This run uses the ASAP7 PDK with modified .lib files. The gates' delay, capacitance and power values were changed, so the results differ from those of the original ASAP7. The other PDK files (.lef, .gds, wire RC) are unchanged.

File: config.mk
export PLATFORM = asap7
export DESIGN_NAME = sp_ram_arbiter_flat
export DESIGN_NICKNAME = d
export VERILOG_FILES = /design/src/rtl/sp_ram_arbiter_if.sv /design/src/rtl/sp_ram_arbiter.sv /design/src/flat_wrapper.sv
export SDC_FILE = /design/constraint.sdc
export NUM_CORES = 1
export LEC_CHECK = 0
export ABC_AREA = 1
export BC_NLDM_LIB_FILES = /design/modified/asap7sc7p5t_AO_RVT_FF_nldm_211120.lib /design/modified/asap7sc7p5t_INVBUF_RVT_FF_nldm_220122.lib /design/modified/asap7sc7p5t_OA_RVT_FF_nldm_211120.lib /design/modified/asap7sc7p5t_SIMPLE_RVT_FF_nldm_211120.lib /design/modified/asap7sc7p5t_SEQ_RVT_FF_nldm_220123.lib
export BUFFER_PORTS_ARGS = -buffer_cell BUFx2_ASAP7_75t_R
export CELL_PAD_IN_SITES_DETAIL_PLACEMENT = 1
export CELL_PAD_IN_SITES_GLOBAL_PLACEMENT = 1
export CORE_ASPECT_RATIO = 1.25
export CORE_UTILIZATION = 39
export CORNER = BC
export DETAILED_ROUTE_END_ITERATION = 12
export GPL_TIMING_DRIVEN = 0
export HOLD_SLACK_MARGIN = 8.0
export PLACE_DENSITY_LB_ADDON = 0.1
export SLEW_MARGIN = 10
export SYNTH_ARGS = -nofsm -noshare
export SYNTH_HDL_FRONTEND = slang
export SYNTH_SLANG_ARGS = --single-unit
File: constraint.sdc
# times in ps, capacitances in fF
create_clock -name clk -period 140 [get_ports clk]
set_input_delay 7 -clock clk [delete_from_list [all_inputs] [get_ports clk]]
set_output_delay 7 -clock clk [all_outputs]
set_load 1 [all_outputs]
File: src/rtl/sp_ram_arbiter_if.sv
// Client-side bundle for sp_ram_arbiter: two req/ack command ports plus the shared busy flag.
// The arbiter takes the slave view and the requesters take the master view.
interface sp_ram_arbiter_if #(
    parameter int Data_Width = 8,
    parameter int Addr_Width = 2
);
    logic                  req_a;
    logic                  req_b;
    logic                  we_a;
    logic                  we_b;
    logic [Addr_Width-1:0] addr_a;
    logic [Addr_Width-1:0] addr_b;
    logic [Data_Width-1:0] wdata_a;
    logic [Data_Width-1:0] wdata_b;
    logic                  ack_a;
    logic                  ack_b;
    logic [Data_Width-1:0] rdata_a;
    logic [Data_Width-1:0] rdata_b;
    logic                  busy;

    modport master (
        output req_a, req_b, we_a, we_b, addr_a, addr_b, wdata_a, wdata_b,
        input  ack_a, ack_b, rdata_a, rdata_b, busy
    );

    modport slave (
        input  req_a, req_b, we_a, we_b, addr_a, addr_b, wdata_a, wdata_b,
        output ack_a, ack_b, rdata_a, rdata_b, busy
    );
endinterface

File: src/rtl/sp_ram_arbiter.sv
// Round-robin arbiter that sequences two requesters onto one synchronous single-port RAM.
// Each command takes IDLE -> ACCESS -> WAIT, and the ack is issued in the following IDLE cycle.
module sp_ram_arbiter #(
    parameter int Data_Width = 8,
    parameter int Addr_Width = 2
) (
    input  logic                  clk,
    input  logic                  rst,
    sp_ram_arbiter_if.slave       bus,
    output logic                  ram_wr_rd_ena,
    output logic [Addr_Width-1:0] ram_addr,
    output logic [Data_Width-1:0] ram_data_write,
    input  logic [Data_Width-1:0] ram_data_read
);

    typedef enum logic [1:0] {
        IDLE   = 2'd0,
        ACCESS = 2'd1,
        WAIT   = 2'd2
    } state_t;

    typedef enum logic {
        PORT_A = 1'b0,
        PORT_B = 1'b1
    } port_t;

    state_t                state;
    state_t                state_next;
    port_t                 last;
    port_t                 cmd_port;
    port_t                 win_port;
    logic                  cmd_we;
    logic                  win_we;
    logic [Addr_Width-1:0] win_addr;
    logic [Data_Width-1:0] win_wdata;
    logic                  elig_a;
    logic                  elig_b;
    logic                  ack_a_q;
    logic                  ack_b_q;
    logic                  busy_q;
    logic [Data_Width-1:0] rdata_a_q;
    logic [Data_Width-1:0] rdata_b_q;

    // A port is blocked in its own ack cycle, so a req still high there is not served twice.
    assign elig_a = bus.req_a && !ack_a_q;
    assign elig_b = bus.req_b && !ack_b_q;

    always_comb begin
        // NOTE: every variable gets a default first, so no path can infer a latch.
        state_next = state;
        win_port   = PORT_A;
        if (elig_a && elig_b) begin
            win_port = (last == PORT_B) ? PORT_A : PORT_B;
        end else if (elig_b) begin
            win_port = PORT_B;
        end

        win_we    = (win_port == PORT_B) ? bus.we_b    : bus.we_a;
        win_addr  = (win_port == PORT_B) ? bus.addr_b  : bus.addr_a;
        win_wdata = (win_port == PORT_B) ? bus.wdata_b : bus.wdata_a;

        case (state)
            IDLE:    if (elig_a || elig_b) state_next = ACCESS;
            ACCESS:  state_next = WAIT;
            WAIT:    state_next = IDLE;
            default: state_next = IDLE;
        endcase
    end

    // The RAM address/data registers double as the command registers, so they hold outside ACCESS.
    always_ff @(posedge clk) begin
        // NOTE: sequential state uses non-blocking assignments so every register samples pre-edge values.
        if (rst) begin
            state          <= IDLE;
            last           <= PORT_B;
            cmd_port       <= PORT_A;
            cmd_we         <= 1'b0;
            busy_q         <= 1'b0;
            ack_a_q        <= 1'b0;
            ack_b_q        <= 1'b0;
            rdata_a_q      <= '0;
            rdata_b_q      <= '0;
            ram_wr_rd_ena  <= 1'b0;
            ram_addr       <= '0;
            ram_data_write <= '0;
        end else begin
            state   <= state_next;
            busy_q  <= (state_next != IDLE);
            ack_a_q <= 1'b0;
            ack_b_q <= 1'b0;
            case (state)
                IDLE: begin
                    if (state_next == ACCESS) begin
                        last           <= win_port;
                        cmd_port       <= win_port;
                        cmd_we         <= win_we;
                        ram_addr       <= win_addr;
                        ram_data_write <= win_wdata;
                        ram_wr_rd_ena  <= win_we;
                    end
                end
                ACCESS: ram_wr_rd_ena <= 1'b0;
                WAIT: begin
                    // RAM read data is valid during WAIT, one cycle after the address cycle.
                    if (cmd_port == PORT_A) begin
                        ack_a_q <= 1'b1;
                        if (!cmd_we) rdata_a_q <= ram_data_read;
                    end else begin
                        ack_b_q <= 1'b1;
                        if (!cmd_we) rdata_b_q <= ram_data_read;
                    end
                end
                default: ;
            endcase
        end
    end

    assign bus.ack_a   = ack_a_q;
    assign bus.ack_b   = ack_b_q;
    assign bus.rdata_a = rdata_a_q;
    assign bus.rdata_b = rdata_b_q;
    assign bus.busy    = busy_q;

endmodule

File: src/flat_wrapper.sv
// flat-port wrapper written by rule: the top's interface ports become plain ports
module sp_ram_arbiter_flat 
#(
    parameter int Data_Width = 8,
    parameter int Addr_Width = 2
)
  (clk, rst, ram_wr_rd_ena, ram_addr, ram_data_write, ram_data_read, bus_req_a, bus_req_b, bus_we_a, bus_we_b, bus_addr_a, bus_addr_b, bus_wdata_a, bus_wdata_b, bus_ack_a, bus_ack_b, bus_rdata_a, bus_rdata_b, bus_busy);
  sp_ram_arbiter_if #(.Data_Width(Data_Width), .Addr_Width(Addr_Width)) bus_i ();
  input  logic clk;
  input  logic rst;
  output logic ram_wr_rd_ena;
  output logic [Addr_Width-1:0] ram_addr;
  output logic [Data_Width-1:0] ram_data_write;
  input  logic [Data_Width-1:0] ram_data_read;
  input wire logic [$bits(bus_i.req_a)-1:0] bus_req_a;
  input wire logic [$bits(bus_i.req_b)-1:0] bus_req_b;
  input wire logic [$bits(bus_i.we_a)-1:0] bus_we_a;
  input wire logic [$bits(bus_i.we_b)-1:0] bus_we_b;
  input wire logic [$bits(bus_i.addr_a)-1:0] bus_addr_a;
  input wire logic [$bits(bus_i.addr_b)-1:0] bus_addr_b;
  input wire logic [$bits(bus_i.wdata_a)-1:0] bus_wdata_a;
  input wire logic [$bits(bus_i.wdata_b)-1:0] bus_wdata_b;
  output wire logic [$bits(bus_i.ack_a)-1:0] bus_ack_a;
  output wire logic [$bits(bus_i.ack_b)-1:0] bus_ack_b;
  output wire logic [$bits(bus_i.rdata_a)-1:0] bus_rdata_a;
  output wire logic [$bits(bus_i.rdata_b)-1:0] bus_rdata_b;
  output wire logic [$bits(bus_i.busy)-1:0] bus_busy;
  assign bus_i.req_a = bus_req_a;
  assign bus_i.req_b = bus_req_b;
  assign bus_i.we_a = bus_we_a;
  assign bus_i.we_b = bus_we_b;
  assign bus_i.addr_a = bus_addr_a;
  assign bus_i.addr_b = bus_addr_b;
  assign bus_i.wdata_a = bus_wdata_a;
  assign bus_i.wdata_b = bus_wdata_b;
  assign bus_ack_a = bus_i.ack_a;
  assign bus_ack_b = bus_i.ack_b;
  assign bus_rdata_a = bus_i.rdata_a;
  assign bus_rdata_b = bus_i.rdata_b;
  assign bus_busy = bus_i.busy;
  sp_ram_arbiter #(.Data_Width(Data_Width), .Addr_Width(Addr_Width)) u_core (.clk(clk), .rst(rst), .bus(bus_i), .ram_wr_rd_ena(ram_wr_rd_ena), .ram_addr(ram_addr), .ram_data_write(ram_data_write), .ram_data_read(ram_data_read));
endmodule
File: asap7_excerpts/config.mk
# From asap7/config.mk (excerpt)
# The design's config.mk overrides what is set with ?=.
export DONT_USE_CELLS          = *x1p*_ASAP7* *xp*_ASAP7*
export DONT_USE_CELLS          += SDF* ICG*
export IO_PLACER_H             ?= M4
export IO_PLACER_V             ?= M5
export MIN_ROUTING_LAYER       ?= M2
export MIN_CLK_ROUTING_LAYER   ?= M4
export MAX_ROUTING_LAYER       ?= M7
File: asap7_excerpts/tech.lef
# From asap7/lef/asap7_tech_1x_201209.lef (excerpt)
LAYER M1
  TYPE ROUTING ;
  DIRECTION VERTICAL ;
  PITCH 0.036 ;
  WIDTH 0.018 ;
END M1
LAYER M2
  TYPE ROUTING ;
  DIRECTION HORIZONTAL ;
  WIDTH 0.018 ;
  PITCH 0.045 0.036 ;
END M2
LAYER M3
  TYPE ROUTING ;
  DIRECTION VERTICAL ;
  PITCH 0.036 ;
  WIDTH 0.018 ;
END M3
LAYER M4
  TYPE ROUTING ;
  DIRECTION HORIZONTAL ;
  PITCH 0.048 ;
  WIDTH 0.024 ;
END M4
LAYER M5
  TYPE ROUTING ;
  DIRECTION VERTICAL ;
  PITCH 0.048 ;
  WIDTH 0.024 ;
END M5
LAYER M6
  TYPE ROUTING ;
  DIRECTION HORIZONTAL ;
  PITCH 0.064 ;
  WIDTH 0.032 ;
END M6
LAYER M7
  TYPE ROUTING ;
  DIRECTION VERTICAL ;
  PITCH 0.064 ;
  WIDTH 0.032 ;
  TYPE ROUTING ;
  DIRECTION VERTICAL ;
END M7
# From asap7/lef/asap7sc7p5t_28_R_1x_220121a.lef (excerpt)
SITE asap7sc7p5t
  CLASS CORE ;
  SIZE 0.054 BY 0.270 ;
END asap7sc7p5t
File: asap7_excerpts/setRC.tcl
# From asap7/setRC.tcl (excerpt)
# kohm/um and fF/um, for estimates until the routed wires are extracted.
set_layer_rc -layer M2 -resistance 4.62311E-02 -capacitance 1.84542E-01
set_layer_rc -layer M3 -resistance 3.63251E-02 -capacitance 1.53955E-01
set_layer_rc -layer M4 -resistance 2.03083E-02 -capacitance 1.89434E-01
set_layer_rc -layer M5 -resistance 1.93005E-02 -capacitance 1.71593E-01
set_layer_rc -layer M6 -resistance 1.18619E-02 -capacitance 1.76146E-01
set_layer_rc -layer M7 -resistance 1.25311E-02 -capacitance 1.47030E-01
set_wire_rc -signal -resistance 3.23151E-02 -capacitance 1.73323E-01
set_wire_rc -clock -resistance 5.13971E-02 -capacitance 1.44549E-01
File: asap7_excerpts/modified/cells.lib
/* modified .lib (not the original values) */
/* Excerpt of the modified library that the flow read. It holds, for a selection of cell families,
   the type with the most instances after synthesis of the first run. Some cells of the worst setup
   path after layout of the first run are included. Delay tables are given for some arcs of that
   path, cut to the rows and columns near its slews and loads. Further tables are examples, with
   their first few index points only. All files have the units and conditions of the first. Other
   cells, attributes and tables are omitted. */
/* /design/modified/asap7sc7p5t_AO_RVT_FF_nldm_211120.lib (modified) */
library (asap7sc7p5t_AO_RVT_FF_nldm_211120) {
  delay_model : table_lookup;
  capacitive_load_unit (1,ff);
  leakage_power_unit : "1pW";
  time_unit : "1ps";
  voltage_unit : "1V";
  input_threshold_pct_fall : 50;
  input_threshold_pct_rise : 50;
  nom_voltage : 0.77;
  output_threshold_pct_fall : 50;
  output_threshold_pct_rise : 50;
  slew_lower_threshold_pct_fall : 10;
  slew_lower_threshold_pct_rise : 10;
  slew_upper_threshold_pct_fall : 90;
  slew_upper_threshold_pct_rise : 90;
  lu_table_template (delay_template_7x7_x1) {
    variable_1 : input_net_transition;
    variable_2 : total_output_net_capacitance;
  }
  power_lut_template (power_template_7x7_x1) {
    variable_1 : input_transition_time;
    variable_2 : total_output_net_capacitance;
  }
  cell (AOI21x1_ASAP7_75t_R) {
    area : 0.11664;
    leakage_power () {
      value : 38.7804;
    }
    pin (Y) {
      direction : output;
      function : "(!A1 * !B) + (!A2 * !B)";
      timing () {
        related_pin : "A2";
        timing_sense : negative_unate;
        timing_type : combinational;
        cell_fall (delay_template_7x7_x1) {
          index_1 ("5, 10, 20");
          index_2 ("2.88, 5.76");
          values ( \
            "5.85379, 9.08835", \
            "6.41357, 9.6479", \
            "7.45242, 10.7896" \
          );
        }
      }
      internal_power () {
        related_pin : "B";
        when : "(!A1 * !A2)";
        rise_power (power_template_7x7_x1) {
          index_1 ("5, 10");
          index_2 ("0.36, 0.72, 1.44");
          values ( \
            "0.415744, 0.421865, 0.428227", \
            "0.408748, 0.412143, 0.418134" \
          );
        }
      }
    }
    pin (A1) {
      direction : input;
      capacitance : 1.23979;
    }
    pin (A2) {
      direction : input;
      capacitance : 1.08977;
    }
    pin (B) {
      direction : input;
      capacitance : 1.24162;
    }
  }
}
/* /design/modified/asap7sc7p5t_INVBUF_RVT_FF_nldm_220122.lib (modified) */
library (asap7sc7p5t_INVBUF_RVT_FF_nldm_211120) {
  lu_table_template (delay_template_7x7_x1) {
    variable_1 : input_net_transition;
    variable_2 : total_output_net_capacitance;
  }
  cell (BUFx2_ASAP7_75t_R) {
    area : 0.0729;
    pin (Y) {
      direction : output;
      function : "A";
      timing () {
        related_pin : "A";
        timing_sense : positive_unate;
        timing_type : combinational;
        cell_fall (delay_template_7x7_x1) {
          index_1 ("5, 10, 20");
          index_2 ("1.44, 2.88");
          values ( \
            "10.3142, 12.0162", \
            "11.5754, 13.2787", \
            "13.9821, 15.6921" \
          );
        }
      }
    }
    pin (A) {
      direction : input;
      capacitance : 0.571272;
    }
  }
  cell (BUFx4f_ASAP7_75t_R) {
    area : 0.11664;
    leakage_power () {
      value : 92.1972;
    }
    pin (Y) {
      direction : output;
      function : "A";
    }
    pin (A) {
      direction : input;
      capacitance : 1.07905;
    }
  }
  cell (INVx1_ASAP7_75t_R) {
    area : 0.04374;
    leakage_power () {
      value : 19.5697;
    }
    pin (Y) {
      direction : output;
      function : "!A";
      timing () {
        related_pin : "A";
        timing_sense : negative_unate;
        timing_type : combinational;
        cell_rise (delay_template_7x7_x1) {
          index_1 ("5, 10, 20");
          index_2 ("0.72, 1.44, 2.88");
          values ( \
            "4.27289, 5.8976, 9.07904", \
            "5.48885, 7.2811, 10.4482", \
            "7.20966, 9.59032, 13.3417" \
          );
        }
      }
    }
    pin (A) {
      direction : input;
      capacitance : 0.738413;
    }
  }
}
/* /design/modified/asap7sc7p5t_OA_RVT_FF_nldm_211120.lib (modified) */
library (asap7sc7p5t_OA_RVT_FF_nldm_211120) {
  lu_table_template (delay_template_7x7_x1) {
    variable_1 : input_net_transition;
    variable_2 : total_output_net_capacitance;
  }
  power_lut_template (power_template_7x7_x1) {
    variable_1 : input_transition_time;
    variable_2 : total_output_net_capacitance;
  }
  cell (OAI21x1_ASAP7_75t_R) {
    area : 0.11664;
    leakage_power () {
      value : 64.1022;
    }
    pin (Y) {
      direction : output;
      function : "(!A1 * !A2) + (!B)";
      timing () {
        related_pin : "A1";
        timing_sense : negative_unate;
        timing_type : combinational;
        cell_rise (delay_template_7x7_x1) {
          index_1 ("5, 10");
          index_2 ("0.72, 1.44, 2.88");
          values ( \
            "6.02304, 7.53663, 10.4651", \
            "7.21232, 8.70217, 11.6396" \
          );
        }
      }
      internal_power () {
        related_pin : "B";
        when : "(!A1 * A2)";
        rise_power (power_template_7x7_x1) {
          index_1 ("5, 10");
          index_2 ("0.72, 1.44");
          values ( \
            "0.55593, 0.56668", \
            "0.543052, 0.549538" \
          );
        }
      }
    }
    pin (A1) {
      direction : input;
      capacitance : 1.27639;
    }
    pin (A2) {
      direction : input;
      capacitance : 1.11129;
    }
    pin (B) {
      direction : input;
      capacitance : 1.42026;
    }
  }
}
/* /design/modified/asap7sc7p5t_SIMPLE_RVT_FF_nldm_211120.lib (modified) */
library (asap7sc7p5t_SIMPLE_RVT_FF_nldm_250407) {
  lu_table_template (delay_template_7x7) {
    variable_1 : input_net_transition;
    variable_2 : total_output_net_capacitance;
  }
  cell (AND4x2_ASAP7_75t_R) {
    area : 0.11664;
    cell_leakage_power : 34.6614;
    leakage_power () {
      value : 34.6614;
    }
    pin (Y) {
      direction : output;
      function : "(A * B * C * D)";
      timing () {
        related_pin : "A";
        timing_sense : positive_unate;
        timing_type : combinational;
        cell_rise (delay_template_7x7) {
          index_1 ("5, 10, 20");
          index_2 ("1.44, 2.88");
          values ( \
            "25.5112, 29.0166", \
            "26.7697, 30.2712", \
            "29.5912, 33.0859" \
          );
        }
      }
    }
    pin (A) {
      direction : input;
      capacitance : 0.794786;
    }
    pin (B) {
      direction : input;
      capacitance : 0.742507;
    }
    pin (C) {
      direction : input;
      capacitance : 0.739754;
    }
    pin (D) {
      direction : input;
      capacitance : 0.761209;
    }
  }
  cell (NAND2x1_ASAP7_75t_R) {
    area : 0.08748;
    cell_leakage_power : 29.9393;
    leakage_power () {
      value : 29.9393;
    }
    pin (Y) {
      direction : output;
      function : "(!A) + (!B)";
      timing () {
        related_pin : "A";
        timing_sense : negative_unate;
        timing_type : combinational;
        cell_rise (delay_template_7x7) {
          index_1 ("10, 20, 40");
          index_2 ("1.44, 2.88, 5.76");
          values ( \
            "7.41533, 9.96242, 14.9505", \
            "9.54908, 12.1966, 17.1937", \
            "12.7222, 16.1718, 21.7685" \
          );
        }
      }
    }
    pin (A) {
      direction : input;
      capacitance : 1.43504;
    }
    pin (B) {
      direction : input;
      capacitance : 1.43713;
    }
  }
  cell (NAND2x2_ASAP7_75t_R) {
    area : 0.1458;
    pin (Y) {
      direction : output;
      function : "(!A) + (!B)";
      timing () {
        related_pin : "B";
        timing_sense : negative_unate;
        timing_type : combinational;
        cell_rise (delay_template_7x7) {
          index_1 ("10, 20, 40");
          index_2 ("1.44, 2.88, 5.76, 11.52");
          values ( \
            "5.14993, 6.52724, 9.13348, 14.1946", \
            "6.61069, 8.42712, 11.3217, 16.3995", \
            "8.75596, 11.117, 14.9164, 20.8679" \
          );
        }
      }
    }
    pin (A) {
      direction : input;
      capacitance : 2.79179;
    }
    pin (B) {
      direction : input;
      capacitance : 2.95494;
    }
  }
  cell (NOR2x1_ASAP7_75t_R) {
    area : 0.08748;
    cell_leakage_power : 26.6063;
    leakage_power () {
      value : 26.6063;
    }
    pin (Y) {
      direction : output;
      function : "(!A * !B)";
      timing () {
        related_pin : "A";
        timing_sense : negative_unate;
        timing_type : combinational;
        cell_rise (delay_template_7x7) {
          index_1 ("5, 10, 20");
          index_2 ("0.72, 1.44, 2.88");
          values ( \
            "4.53052, 5.7919, 8.25898", \
            "5.3443, 6.64594, 9.12536", \
            "6.39271, 7.94462, 10.6997" \
          );
        }
      }
    }
    pin (A) {
      direction : input;
      capacitance : 1.19838;
    }
    pin (B) {
      direction : input;
      capacitance : 1.21461;
    }
  }
}
/* /design/modified/asap7sc7p5t_SEQ_RVT_FF_nldm_220123.lib (modified) */
library (asap7sc7p5t_SEQ_RVT_FF_nldm_220123) {
  lu_table_template (delay_template_7x7) {
    variable_1 : input_net_transition;
    variable_2 : total_output_net_capacitance;
  }
  power_lut_template (passive_power_template_7x1) {
    variable_1 : input_transition_time;
  }
  cell (DFFHQNx1_ASAP7_75t_R) {
    area : 0.2916;
    leakage_power () {
      value : 100.968;
    }
    pin (QN) {
      direction : output;
      function : "IQN";
      timing () {
        related_pin : "CLK";
        timing_sense : non_unate;
        timing_type : rising_edge;
        cell_fall (delay_template_7x7) {
          index_1 ("20, 40, 80");
          index_2 ("2.88, 5.76, 11.52");
          values ( \
            "38.4761, 45.9201, 58.3464", \
            "41.7688, 49.2127, 61.6302", \
            "46.1122, 53.5627, 65.9666" \
          );
        }
      }
    }
    pin (CLK) {
      direction : input;
      capacitance : 0.626412;
      internal_power () {
        when : "(!D * !QN)";
        fall_power (passive_power_template_7x1) {
          index_1 ("5, 10");
          values ( \
            "0.868626, 0.861615" \
          );
        }
      }
    }
    pin (D) {
      direction : input;
      capacitance : 0.74562;
    }
    ff (IQN,IQNN) {
      clocked_on : "CLK";
      next_state : "!D";
    }
  }
}
Results with the modified .lib:
## After elaboration in Yosys (flattened, before gate mapping)

Index checks and enable logic that the tools add are counted.
W data, S select, Z words.

- Bitwise gates (word level): 3
- Equality and inequality tests: 4
- Reduce and logical (&&, ||, !) cells: 14
- Muxes and demuxes: 12

Operators with widths:

| kind | number |
|---|---|
| $mux W8 | 1 |
| $mux W1 | 7 |
| $reduce_and A3 Y1 | 2 |
| $eq A2 B1 Y1 const B | 2 |
| $mux W2 | 2 |
| $pmux W2 S2 | 1 |
| $reduce_and A2 Y1 | 2 |
| $reduce_bool A2 Y1 | 2 |
| $logic_and A1 B1 Y1 | 3 |
| $not A1 Y1 | 3 |
| $eq A2 B2 Y1 const B | 1 |
| $logic_not A1 Y1 | 2 |
| $logic_not A2 Y1 | 1 |
| $ne A2 B1 Y1 const B | 1 |
| $pmux W1 S2 | 1 |
| $reduce_or A2 Y1 | 1 |
| $logic_or A1 B1 Y1 | 1 |

- Register bits after elaboration: 35
- Logic and storage cells: 45
- Output and inout port bits: 30
- Input port bits: 34

## Depth between registers and ports, before layout

Gate-level depths: netlist of the first run.

- Depth in word-level cells: 8
- Gate-level depth with buffers: 7
- Gate-level depth less buffers: 6

## Worst setup path before layout of the first run

No wires, ideal clock.

- Kind: register to register
- Start point: register u_core.cmd_port
- End point: register u_core.rdata_a_q[5], in the netlist u_core.bus.rdata_a[5]
- Cell stages (with the launch flop): 6
- Buffers on the path: 1
- Slack: 30.4 ps
- Data required time: 127.4 ps
- Arrival time: 96.9 ps
- Cells stage by stage: DFFHQNx1 -> INVx1 -> NOR3x2 -> BUFx12f -> OAI21x1 -> AOI21x1

- Word-level cells in the longest chain between the ends: 2

Ends and longest elaborated chain:

| what | RTL line | source |
|---|---|---|
| from (decl) | sp_ram_arbiter.sv:30 | `port_t cmd_port;` |
| from (signal assigned) | sp_ram_arbiter.sv:95 | `cmd_port <= win_port;` |
| $not A1 Y1 (no line) | -- |  |
| $reduce_and A3 Y1 (no line) | -- |  |
| to (signal assigned) | sp_ram_arbiter.sv:107 | `if (!cmd_we) rdata_a_q <= ram_data_read;` |
| to (decl) | sp_ram_arbiter.sv:41 | `logic [Data_Width-1:0] rdata_a_q;` |

Every way passes these cells.
A chain may end at the register's enable or synchronous reset.

## Worst setup path in the final report of the first run

- Start point: register u_core.ack_a_q, in the netlist u_core.bus.ack_a
- End point: register u_core.ram_data_write[3]

- Word-level cells in the longest chain between the ends: 7
- Elaborated cells between the ends (all ways): 10
- Classes of those cells: eq/ne: 1; mux: 4; reduce/logical: 5

Ends and longest elaborated chain:

| what | RTL line | source |
|---|---|---|
| from (decl) | sp_ram_arbiter.sv:38 | `logic ack_a_q;` |
| from (signal assigned) | sp_ram_arbiter.sv:79 | `ack_a_q <= 1'b0;` |
| from (signal assigned) | sp_ram_arbiter.sv:89 | `ack_a_q <= 1'b0;` |
| from (signal assigned) | sp_ram_arbiter.sv:106 | `ack_a_q <= 1'b1;` |
| $logic_not A1 Y1 * | sp_ram_arbiter.sv:45 | `assign elig_a = bus.req_a && !ack_a_q;` |
| $logic_and A1 B1 Y1 * | sp_ram_arbiter.sv:45 |  |
| $logic_or A1 B1 Y1 | sp_ram_arbiter.sv:63 | `IDLE: if (elig_a \|\| elig_b) state_next = ACCESS;` |
| $mux W2 | sp_ram_arbiter.sv:63 |  |
| $pmux W2 S2 | sp_ram_arbiter.sv:62 | `case (state)` |
| $eq A2 B1 Y1 | sp_ram_arbiter.sv:93 | `if (state_next == ACCESS) begin` |
| $reduce_and A2 Y1 (no line) | -- |  |
| to (signal assigned) | sp_ram_arbiter.sv:98 | `ram_data_write <= win_wdata;` |
| to (decl) | sp_ram_arbiter.sv:12 | `output logic [Data_Width-1:0] ram_data_write,` |

Mark *: on every way between the ends. The rest lies on a longest branch, timed or not.

## Use of the excerpt's cells after synthesis of the first run

Instances and area:

| cell | number | total area (µm²) |
|---|---|---|
| INVx1 | 44 | 1.925 |
| AOI21x1 | 43 | 5.016 |
| DFFHQNx1 | 35 | 10.206 |
| OAI21x1 | 17 | 1.983 |
| NAND2x1 | 15 | 1.312 |
| BUFx4f | 3 | 0.350 |
| NOR2x1 | 3 | 0.262 |
| NAND2x2 | 2 | 0.292 |
| AND4x2 | 2 | 0.233 |
| BUFx2 | 1 | 0.073 |
| other types (14) | 30 | 3.791 |
| total | 195 | 25.442 |

## Cell delays on the worst setup path of the routed design of the first run

Extracted parasitics: loads include the wires, and delays are computed at the effective capacitance, not at the whole load.

- Kind: register to register
- Launch clock arrival: 31.8 ps

Arcs:

| cell | pins | edges | input wire delay (ps) | input slew (ps) | fanout | load (fF) | cell delay (ps) |
|---|---|---|---|---|---|---|---|
| DFFHQNx1 | CLK -> QN | rise -> fall | 0.0 | 25.8 | 3 | 5.98 | 47.2 |
| NAND2x1 | A -> Y | fall -> rise | 0.4 | 34.0 | 2 | 2.60 | 14.2 |
| AOI21x1 | A2 -> Y | rise -> fall | 0.4 | 17.0 | 3 | 4.90 | 9.0 |
| NAND2x2 | B -> Y | fall -> rise | 1.1 | 17.3 | 4 | 3.80 | 8.7 |
| BUFx4f | A -> Y | rise -> rise | 0.2 | 11.0 | 10 | 15.18 | 17.2 |
| AOI21x1 | B -> Y | rise -> fall | 0.5 | 21.0 | 1 | 1.17 | 5.3 |
| BUFx2 | A -> Y | fall -> fall | 0.2 | 6.6 | 1 | 1.53 | 10.8 |
| AOI21x1 | A2 -> Y | fall -> rise | 0.2 | 5.7 | 1 | 0.80 | 4.4 |
| BUFx2 | A -> Y | rise -> rise | 0.1 | 5.9 | 1 | 1.17 | 9.7 |

- Arrival time: 161.7 ps
- Data required time: 165.7 ps
- Slack: 3.9 ps

Results with the modified .lib:
==> parameters.txt, run 1 <==
Parameter                              Value

Flow run
  Count of max-cap constraint violations ... 0

STA
  Total count of hold-check failures in the final report ... 0
  Achievable Freq ... 7.35 GHz
  Worst slew margin ... 87.9%
  Fin. max-slew vios ... 0
  Total negative slack ... 0 ps
  Number of setup violations in the final report ... 0
  Skew final ... 2.82 ps
  Slew @ Worst Pin ... 38.8 ps
  RSZ-0062 raised after global routing ... false
  Period utilization ... 97.2%
  Post-route minimum period ... 136 ps

Yosys
  Seq/Total Area, Yosys ... 40.1%
  Synthesized flop and latch total ... 35
  Largest family of logic cells by synthesized area ... compound AO/OA/AOI/OAI gates
  Cell variety after synth ... 24
  Post-synthesis adder-cell area fraction ... 0%
  Dominant cells by area after synthesis ... DFFHQNx1_ASAP7_75t_R (40%), AOI21x1_ASAP7_75t_R (20%), OAI21x1_ASAP7_75t_R (7.8%)
  Cell type with the largest total area after synthesis ... DFFHQNx1_ASAP7_75t_R
  Flip-flop cell with the highest count after synthesis ... DFFHQNx1_ASAP7_75t_R
  Simple logic cell fraction of the synthesized area ... 11.5%
  Synth top area share ... 40.1%
  Post-synth design cell area ... 25.4 um2
  Mean cell area of the mapped netlist ... 0.130 um2
  Synth Net Count ... 229
  Number of warning messages in the yosys log ... 1
  Share of synthesized flip-flops with an asynchronous set or reset ... 0%
  Synthesized-area fraction occupied by ao, oa, aoi and oai cells ... 33.4%
  Xor and xnor area share after synthesis ... 0%
  Post-Synthesis Cells ... 195

Layout
  Fin nets ... 419
  Fillcell total ... 556
  Fraction of final layout cells sized beyond drive strength 1 ... 55.2%
  Most common cell after layout, fill and taps aside ... BUFx2_ASAP7_75t_R
  Highest-count cells in the layout ignoring fill and taps ... BUFx2_ASAP7_75t_R (189), INVx1_ASAP7_75t_R (44), AOI21x1_ASAP7_75t_R (43)
  P&R area growth vs syn ... 64.4%
  Total inserted antenna cells ... 0
  Final std cell area, no fill ... 41.8 um2

Clocking
  Total number of clock tree sinks ... 35
  Number of buffers added for setup after CTS ... 0
  Num CTS Buffers ... 5
  Max clock buf depth ... 2
  Level count of the clock H-tree ... 2
  Insertion delay to the later sink of the worst-skew pair ... 32 ps
  Clock tree from TritonCTS ... done
  Gates resized, CTS repair ... 0
  Clock tree root driver cell ... BUFx2_ASAP7_75t_R
  Clock transition at path regs ... 26 ps

Global routing
  Overall fraction of global-route tracks in use ... 8.54%
  Largest net degree at the start of global routing ... 14
  Wire length of the first global-routing pass ... 1.11 mm
  Remaining Overflow, GRT ... 0
  Number of global-route vias before repair ... 2431

Setup path
  Reg2Reg Depth ... 8
  Worst Setup Start Kind ... flip-flop
  Critical Path AT ... 162 ps
  Nature of the critical path endpoint ... flip-flop
  Critical path type ... flip-flop to flip-flop
  Critical Path Max Stage Delay ... 47 ps
  Cell at the slowest stage of the critical path ... DFFHQNx1_ASAP7_75t_R
  Cell-by-cell trace of the critical path ... NAND2x1, AOI21x1, NAND2x2, BUFx4f, AOI21x1, BUFx2, AOI21x1, BUFx2
  Cell mode on critical path ... AOI21x1_ASAP7_75t_R
  Worst reg2reg startpoint ... u_core.bus.ack_a
  Crit path required time ... 166 ps
  Reg2Reg Capture Point ... u_core.ram_data_write[3]
  Worst-path maximum fanout ... 10
  Flop-to-flop setup slack ... 4 ps

Route
  Routed length on M4 ... 46 um
  Count of routing violations after the opening detailed-route iteration ... 28
  Routed length on M3 ... 453 um
  Via-to-Cell Ratio ... 5.33
  Routed wirelength normalized by instance count ... 1.77 um
  First-pass DRT Iterations ... 2
  Routed M2 length ... 257 um
  Max Used Layer ... M5
  Wirelength, routed ... 800 um
  Number of DRC violations after detailed routing ... 0
  Total via count in the routed design ... 2411
  Routed Antenna Nets ... 0

Worst hold path
  Number of instances on the worst hold path ... 6
  Type of the most critical hold path ... input pin to flip-flop
  Worst min-delay path endpoint ... u_core.bus.rdata_a[5]
  Critical hold path startpoint ... ram_data_read[5]

Floorplan
  Die width ... 9.22 um
  Placement row count ... 33
  Initial standard-cell utilization of the core ... 39.8%
  Placeable core region ... 64.0 um2
  Boundary Pins ... 64
  Die span in y ... 11.0 um
  Die outline area ... 102 um2

Placement
  Buffers on Ports ... 62
  Placer Congestion ... 0.499
  Hpwl dp ... 384 um
  Total placed instance area ... 31.9 um2

Power and ir drop
  Power density normalized to cell area ... 30700 nW/um2
  Worst supply voltage drop on vdd ... 10.4 mV
  Leak Pwr ... 0.0135 uW

Status
  Result of the run ... finished, final reports clean
[layer usage]
metal,track usage [%],up-vias
M1,-,988
M2,15.5,1259
M3,20.4,125
M4,2.53,39
M5,2.41,0
M6,0,0
M7,0,-
[critical path: cells and delay by family, from the launching register on]
family	cells	cell delay [ps]
and+or+nand+nor	2	23
AOI/OAI and AO/OA	3	19
buffers and inverters	3	38
DFF	1	47
[how the worst max path moves through the flow]
stage                           startpoint                  endpoint  slack [ps]
after global routing      u_core.bus.ack_a  u_core.ram_data_write[3]         0.1
final                     u_core.bus.ack_a  u_core.ram_data_write[3]           4
after floorplan            u_core.cmd_port     u_core.bus.rdata_a[5]          30
after CTS                 u_core.bus.ack_a  u_core.ram_data_write[7]           9
after global placement     u_core.cmd_port     u_core.bus.rdata_a[5]          24
after detailed placement   u_core.cmd_port     u_core.bus.rdata_a[5]          24
[cells by family (layout without fill, tap and decap cells)]
family,count (synthesis),in the layout
compound gates,75,75
buf+inv,59,250
flops,35,35
simple gates,26,26
[synth_stat cells, types with 2 or more instances]
cell                  instances
AND4x2_ASAP7_75t_R            2
AO21x1_ASAP7_75t_R           12
AOI211x1_ASAP7_75t_R          2
AOI21x1_ASAP7_75t_R          43
BUFx12f_ASAP7_75t_R           2
BUFx3_ASAP7_75t_R             2
BUFx4f_ASAP7_75t_R            3
BUFx6f_ASAP7_75t_R            2
DFFHQNx1_ASAP7_75t_R         35
INVx1_ASAP7_75t_R            44
NAND2x1_ASAP7_75t_R          15
NAND2x2_ASAP7_75t_R           2
NOR2x1_ASAP7_75t_R            3
NOR3x2_ASAP7_75t_R            2
OAI21x1_ASAP7_75t_R          17
[through the flow]
step,setup WS [ps],util [%],std cells,total power (uW),hold slack [ps]
floorplan,30.4,-,195,712,6.45
global placement,23.6,49.8,323,793,15.9
detailed placement,23.5,49.8,323,794,16.0
CTS,8.91,63.1,432,1250,-18.4
global route,0.146,65.3,452,1310,7.50
finish,3.92,65.3,452,1280,7.83
[repair_timing]
action / CTS / global route
hold buffers: 101 / 20
endpoints found under the hold margin: 35 / 6
setup endpoints to repair: 0 / 0
[layout make-up]
type                            count  area, um2  area share, %
Clock buffer                        6      0.685           1.64
Inverter                           49       2.39           5.72
Buffer                             10       1.41           3.38
Clock inverter                      2      0.423           1.01
Timing Repair Buffer              183       13.3           31.9
Multi-Input combinational cell    101       11.4           27.3
Tap cell                           66       1.92           4.60
Sequential cell                    35       10.2           24.4
[power by group]
group	switching (uW)	internal, uW
Clock	176	187
Sequential	18.8	493
Combinational	168	240
Total	363	920
[flip-flops by register name (all words and copies together) (netlist names)]
signal	count
u_core.state	2
u_core.bus.rdata_a	8
u_core.bus.ack_a	1
u_core.last	1
u_core.bus.busy	1
u_core.cmd_we	1
u_core.ram_wr_rd_ena	1
u_core.cmd_port	1
u_core.ram_data_write	8
u_core.bus.ack_b	1
u_core.bus.rdata_b	8
u_core.ram_addr	2
Power figures use the tool's default switching activity.
==> run 2, diff against run 1 <==
CORE_ASPECT_RATIO = 0.8   (was 1.25)
CORE_MARGIN = 1   (was default)
Results with the modified .lib:
==> parameters.txt, run 2 (synthesized netlist as in run 1, its figures left out) <==
Parameter                              Value

Route
  Count of routing violations after the opening detailed-route iteration ... 13 (-54%)
  Number of DRC violations after detailed routing ... 0 (unchanged)
  Routed wirelength normalized by instance count ... 1.74 um (-1.8%)
  Wirelength, routed ... 730 um (-8.8%)
  Routed Antenna Nets ... 0 (unchanged)
  Routed M2 length ... 257 um (unchanged)
  Via-to-Cell Ratio ... 5.53 (+3.6%)
  Routed length on M3 ... 367 um (-19%)
  Routed length on M4 ... 60 um (+30%)
  First-pass DRT Iterations ... 2 (unchanged)
  Total via count in the routed design ... 2322 (-3.7%)

Layout
  Fillcell total ... 565 (+1.6%)
  Highest-count cells in the layout ignoring fill and taps ... BUFx2_ASAP7_75t_R (171), INVx1_ASAP7_75t_R (44), AOI21x1_ASAP7_75t_R (43)
  P&R area growth vs syn ... 56.2%
  Total inserted antenna cells ... 0 (unchanged)
  Most common cell after layout, fill and taps aside ... BUFx2_ASAP7_75t_R
  Fraction of final layout cells sized beyond drive strength 1 ... 53.0% (-2.2 points)
  Fin nets ... 401 (-4.3%)

Global routing
  Remaining Overflow, GRT ... 0 (unchanged)
  Wire length of the first global-routing pass ... 1.17 mm (+5.1%)
  Number of global-route vias before repair ... 2534 (+4.2%)
  Overall fraction of global-route tracks in use ... 9.21% (+0.67 points)
  Largest net degree at the start of global routing ... 11 (-3)

Clocking
  Clock tree from TritonCTS ... done
  Max clock buf depth ... 2 (unchanged)
  Total number of clock tree sinks ... 35 (unchanged)
  Num CTS Buffers ... 5 (unchanged)
  Clock transition at path regs ... 21 ps (-5 ps)
  Level count of the clock H-tree ... 2 (unchanged)
  Insertion delay to the later sink of the worst-skew pair ... 30 ps (-2 ps)
  Number of buffers added for setup after CTS ... 0 (unchanged)
  Hold buffer count at cts ... 101 (unchanged)
  Gates resized, CTS repair ... 0 (unchanged)
  Clock tree root driver cell ... BUFx2_ASAP7_75t_R

Worst hold path
  Critical hold path startpoint ... bus_req_b
  Number of instances on the worst hold path ... 5 (-1)
  Worst min-delay path endpoint ... u_core.last
  Type of the most critical hold path ... input pin to flip-flop

Setup path
  Worst Setup Start Kind ... flip-flop
  Nature of the critical path endpoint ... flip-flop
  Critical path type ... flip-flop to flip-flop
  Flop-to-flop setup slack ... 8 ps (+4 ps)
  Cell mode on critical path ... AOI21x1_ASAP7_75t_R
  Reg2Reg Depth ... 8 (unchanged)
  Top Family by Delay on Critical Path ... flip-flops
  Cell-by-cell trace of the critical path ... NAND2x1, AOI21x1, NAND2x2, BUFx4f, AOI21x1, BUFx2, AOI21x1, BUFx2
  Worst reg2reg startpoint ... u_core.bus.ack_a
  Count of buffering cells on the critical path with inverters included ... 3 (unchanged)
  Number of cells on the critical path ... 8 (unchanged)
  Critical Path Max Stage Delay ... 45 ps (-2 ps)
  Critical Path AT ... 156 ps (-6 ps)
  Worst-path maximum fanout ... 10 (unchanged)
  Crit path required time ... 164 ps (-2 ps)
  Reg2Reg Capture Point ... u_core.ram_data_write[1]
  Cell at the slowest stage of the critical path ... DFFHQNx1_ASAP7_75t_R

Flow run
  Count of max-cap constraint violations ... 0 (unchanged)

Placement
  Setup WS pre-CTS ... 23.2 ps (-0.308 ps)
  Placer Congestion ... 0.520 (+4.3%)
  Hpwl dp ... 382 um (-0.36%)
  Buffers on Ports ... 62 (unchanged)

Power and ir drop
  Leak Pwr ... 0.0129 uW (-4.6%)
  Power density normalized to cell area ... 30900 nW/um2 (+0.53%)
  Worst supply voltage drop on vdd ... 8.43 mV (-19%)

STA
  Slew @ Worst Pin ... 39.3 ps (+0.480 ps)
  Setup ws final ... 8.19 ps (+4.28 ps)
  Total count of hold-check failures in the final report ... 0 (unchanged)
  Post-route minimum period ... 132 ps (-4.28 ps)
  RSZ-0062 raised after global routing ... false
  Achievable Freq ... 7.59 GHz (+3.2%)
  Total negative slack ... 0 ps (unchanged)
  Fin. max-slew vios ... 0 (unchanged)
  Skew final ... 2.33 ps (-0.494 ps)
  Number of setup violations in the final report ... 0 (unchanged)
  Worst slew margin ... 87.7% (-0.15 points)
  Period utilization ... 94.1% (-3.1 points)

Status
  Result of the run ... finished, final reports clean

Floorplan
  Boundary Pins ... 64 (unchanged)
  Placeable core region ... 62.9 um2 (-1.7%)
  Placement row count ... 26 (-21%)
  Die width ... 11.0 um (+20%)
  Die span in y ... 9.22 um (-16%)
  Die outline area ... 102 um2 (unchanged)
  Initial standard-cell utilization of the core ... 40.4% (+0.67 points)
## run 2: cell count changes in the layout (fill, tap and decap cells not counted), sizes merged
| cell | before | now |
|---|---|---|
| BUF | 199 | 183 |
| CKINVDC | 1 | 0 |
| INV | 50 | 49 |
## run 2: layout make-up
class / count / area (um2) / area share [%]
buffer: 10 / 1.41 / 3.56
tap: 52 / 1.52 / 3.82
inverter: 49 / 2.39 / 6.02
multi-input combinational: 101 / 11.4 / 28.8
sequential: 35 / 10.2 / 25.7
timing repair buffer: 165 / 12.0 / 30.3
clock buffer: 8 / 0.758 / 1.91
## run 2: power by group
group	leakage (uW)	switching, uW	internal [uW]	total (uW)
clock network	0.000294	147	176	323
registers	0.00380	17.5	493	511
logic	0.00882	163	230	393
total	0.0129	328	899	1230
## run 2: worst register-to-register path, stage by stage (launching register included)
cell and delay [ps]:
DFFHQNx1_ASAP7_75t_R 45, NAND2x1_ASAP7_75t_R 13, AOI21x1_ASAP7_75t_R 9, NAND2x2_ASAP7_75t_R 9, BUFx4f_ASAP7_75t_R 17, AOI21x1_ASAP7_75t_R 6
BUFx2_ASAP7_75t_R 11, AOI21x1_ASAP7_75t_R 5, BUFx2_ASAP7_75t_R 10
## run 2: how the worst max path moves through the flow
stage                startpoint  slack [ps]                       end
2_1_floorplan   u_core.cmd_port          30     u_core.bus.rdata_a[5]
3_3_place_gp    u_core.state[1]          23     u_core.bus.rdata_b[4]
3_5_place_dp    u_core.state[1]          23     u_core.bus.rdata_a[6]
4_1_cts        u_core.bus.ack_a          12  u_core.ram_data_write[1]
5_1_grt        u_core.bus.ack_a           4  u_core.ram_data_write[1]
6_report       u_core.bus.ack_a           8  u_core.ram_data_write[1]
## run 2: layer usage
metal	up-vias	track usage, %	part of all wire, %
M1	952	-	-
M2	1210	16.8	35
M3	108	19.4	50
M4	52	4.58	8.2
M5	0	3.96	6.2
M6	0	0	0
M7	-	0	0
## run 2: metrics by stage
step	power, uW	cells	util, %	instance area [um2]	hold WS (ps)
finish	1230	420	63.2	39.7	8.32
floorplan	712	195	-	25.4	6.45
global route	1250	420	63.2	39.7	8.53
detailed placement	794	309	50.0	31.5	16.0
global placement	793	309	50.0	31.5	15.9
CTS	1220	418	62.9	39.6	-7.48
==> run 3, diff against run 2 <==
--- a/config.mk
+++ b/config.mk
@@ -16,5 +16,4 @@
 export CORNER = BC
 export DETAILED_ROUTE_END_ITERATION = 12
-export GPL_TIMING_DRIVEN = 0
 export HOLD_SLACK_MARGIN = 8.0
 export PLACE_DENSITY_LB_ADDON = 0.1
==> constraint.sdc (replaced) <==
# times in ps, capacitances in fF
create_clock -name clk -period 140 [get_ports clk]
set_input_delay 21 -clock clk [delete_from_list [all_inputs] [get_ports clk]]
set_output_delay 21 -clock clk [all_outputs]
set_load 1 [all_outputs]
Results with the modified .lib:
==> parameters.txt, run 3 (synthesized netlist as in run 1, its figures left out) <==
Parameter                              Value

Status
  Result of the run ... finished, final reports clean

Clocking
  Total number of clock tree sinks ... 35 (unchanged)
  Clock tree root driver cell ... BUFx2_ASAP7_75t_R
  Clock transition at path regs ... 21 ps (about the same)
  Level count of the clock H-tree ... 2 (unchanged)
  Num CTS Buffers ... 5 (unchanged)
  Insertion delay to the later sink of the worst-skew pair ... 30 ps (about the same)
  Gates resized, CTS repair ... 0 (unchanged)
  Clock tree from TritonCTS ... done
  Number of buffers added for setup after CTS ... 0 (unchanged)
  Max clock buf depth ... 2 (unchanged)

STA
  Skew final ... 2.65 ps (+0.320 ps)
  Total negative slack ... 0 ps (unchanged)
  Slew @ Worst Pin ... 58.6 ps (+19.4 ps)
  Achievable Freq ... 7.74 GHz (+2.0%)
  Worst slew margin ... 81.7% (-6.1 points)
  Post-route minimum period ... 129 ps (-2.64 ps)
  RSZ-0062 raised after global routing ... false
  Number of setup violations in the final report ... 0 (unchanged)
  Total count of hold-check failures in the final report ... 0 (unchanged)
  Fin. max-slew vios ... 0 (unchanged)
  Period utilization ... 92.3% (-1.9 points)

Global routing
  Number of global-route vias before repair ... 2125 (-16%)
  Remaining Overflow, GRT ... 0 (unchanged)
  Overall fraction of global-route tracks in use ... 6.85% (-2.4 points)
  Wire length of the first global-routing pass ... 893 um (-24%)
  Largest net degree at the start of global routing ... 23 (+12)

Power and ir drop
  Register share of total power ... 47.0% (+5.4 points)
  Switching component of the power ... 303 uW (-7.6%)
  Worst supply voltage drop on vdd ... 6.38 mV (-24%)
  Switching portion of total power ... 27.7% (+1.0 points)
  Post-route total power ... 1090 uW (-11%)
  Power density normalized to cell area ... 30900 nW/um2 (+0.19%)
  Part of the power in combinational logic ... 27.9% (-4.1 points)
  Leak Pwr ... 0.0111 uW (-14%)
  Cell-internal power ... 788 uW (-12%)
  Portion of total power attributed to the clock network ... 25.1% (-1.2 points)

Placement
  Cells after DPL ... 304 (-1.6%)
  Total placed instance area ... 30.5 um2 (-3.1%)
  Hpwl dp ... 361 um (-5.5%)
  Buffers on Ports ... 63 (+1.6%)
  Placer Congestion ... 0.526 (+1.0%)

Route
  Routed length on M3 ... 253 um (-31%)
  Routed wirelength normalized by instance count ... 1.46 um (-16%)
  Total via count in the routed design ... 1981 (-15%)
  First-pass DRT Iterations ... 3 (+1)
  Routed length on M4 ... 52 um (-13%)
  Wirelength, routed ... 538 um (-26%)
  Routed Antenna Nets ... 0 (unchanged)
  Count of routing violations after the opening detailed-route iteration ... 34 (+21)
  Via-to-Cell Ratio ... 5.37 (-2.9%)
  Routed M2 length ... 195 um (-24%)
  Number of DRC violations after detailed routing ... 0 (unchanged)

Layout
  Total inserted antenna cells ... 0 (unchanged)
  Fillcell total ... 513 (-9.2%)
  Highest-count cells in the layout ignoring fill and taps ... BUFx2_ASAP7_75t_R (125), INVx1_ASAP7_75t_R (44), AOI21x1_ASAP7_75t_R (43)
  Final Core Density ... 56.1% (-7.1 points)
  Fin nets ... 350 (-13%)
  Final std cell area, no fill ... 35.3 um2 (-11%)
  Final standard cell count with taps included and fillers excluded ... 369 (-12%)
  Most common cell after layout, fill and taps aside ... BUFx2_ASAP7_75t_R
  Total area of multi-input combinational cells ... 11.4 um2 (unchanged)
  P&R area growth vs syn ... 38.7%
  Fraction of final layout cells sized beyond drive strength 1 ... 45.4% (-7.6 points)
  Sequential cell area ... 10.2 um2 (unchanged)

Setup path
  Critical Path AT ... 153 ps (-3 ps)
  Critical path type ... flip-flop to flip-flop
  Worst-path maximum fanout ... 22 (+12)
  Cell at the slowest stage of the critical path ... DFFHQNx1_ASAP7_75t_R
  Critical Path Max Stage Delay ... 45 ps (about the same)
  Cell mode on critical path ... AOI21x1_ASAP7_75t_R
  Worst Setup Start Kind ... flip-flop
  Crit path required time ... 164 ps (about the same)
  Top Family by Delay on Critical Path ... flip-flops
  Cell-by-cell trace of the critical path ... INVx4, AOI21x1, NAND2x2, AO21x1, AOI21x1, BUFx2
  Nature of the critical path endpoint ... flip-flop
  Count of buffering cells on the critical path with inverters included ... 2 (-1)

Flow run
  Count of max-cap constraint violations ... 0 (unchanged)

Floorplan
  Initial standard-cell utilization of the core ... 40.4% (unchanged)
  Die outline area ... 102 um2 (unchanged)
  Die span in y ... 9.22 um (unchanged)
  Placement row count ... 26 (unchanged)
  Placeable core region ... 62.9 um2 (unchanged)
  Die width ... 11.0 um (unchanged)
  Boundary Pins ... 64 (unchanged)

Worst hold path
  Type of the most critical hold path ... input pin to flip-flop
==> run 3: path summary, 6_finish.rpt <==
path | from | slack (ps) | to | cells after the start
min reg2reg | u_core.bus.rdata_a[2] | 36 | u_core.bus.rdata_a[2] | 3
max | u_core.state[1] | 11 | u_core.ram_data_write[1] | 6
max reg2reg | u_core.state[1] | 11 | u_core.ram_data_write[1] | 6
min | ram_data_read[0] | 8 | u_core.bus.rdata_b[0] | 4
==> run 3: layout make-up <==
type	instances	share of cell area (%)
Tap cell	52	4.30
Timing Repair Buffer	124	25.8
Sequential cell	35	28.9
Clock inverter	1	0.207
Multi-Input combinational cell	101	32.4
Inverter	49	6.78
Clock buffer	7	1.61
==> run 3: timing repair <==
action,in CTS,in global routing
hold buffers,56,1
endpoints found under the hold margin,28,2
setup endpoints to repair,0,0
==> run 3: worst min-delay path, stage by stage <==
cell and delay [ps]:
BUFx2_ASAP7_75t_R 8, BUFx2_ASAP7_75t_R 9, INVx1_ASAP7_75t_R 7, AOI21x1_ASAP7_75t_R 4
==> run 3: power groups by stage <==
stage          Sequential [uW]  Combinational (uW)  Clock (uW)
2_1_floorplan              526                 186           0
3_3_place_gp               530                 243           0
3_5_place_dp               529                 244           0
4_1_cts                    512                 304         277
5_1_grt                    514                 318         289
6_report                   512                 304         274
==> run 3: stage by stage <==
| step | hold WS [ps] | worst slack [ps] |
|---|---|---|
| floorplan | 20.4 | 30.4 |
| global placement | 30.0 | 22.5 |
| detailed placement | 30.2 | 21.4 |
| CTS | 8.14 | 13.9 |
| global route | 8.30 | 7.36 |
| finish | 8.44 | 10.8 |
==> run 3: metal layers <==
| metal | GRT usage [%] | share of wire, % |
|---|---|---|
| M2 | 12.7 | 36 |
| M3 | 13.5 | 47 |
| M6 | 0 | 0 |
| M4 | 4.11 | 9.7 |
| M7 | 0 | 0 |
| M5 | 3.31 | 6.9 |
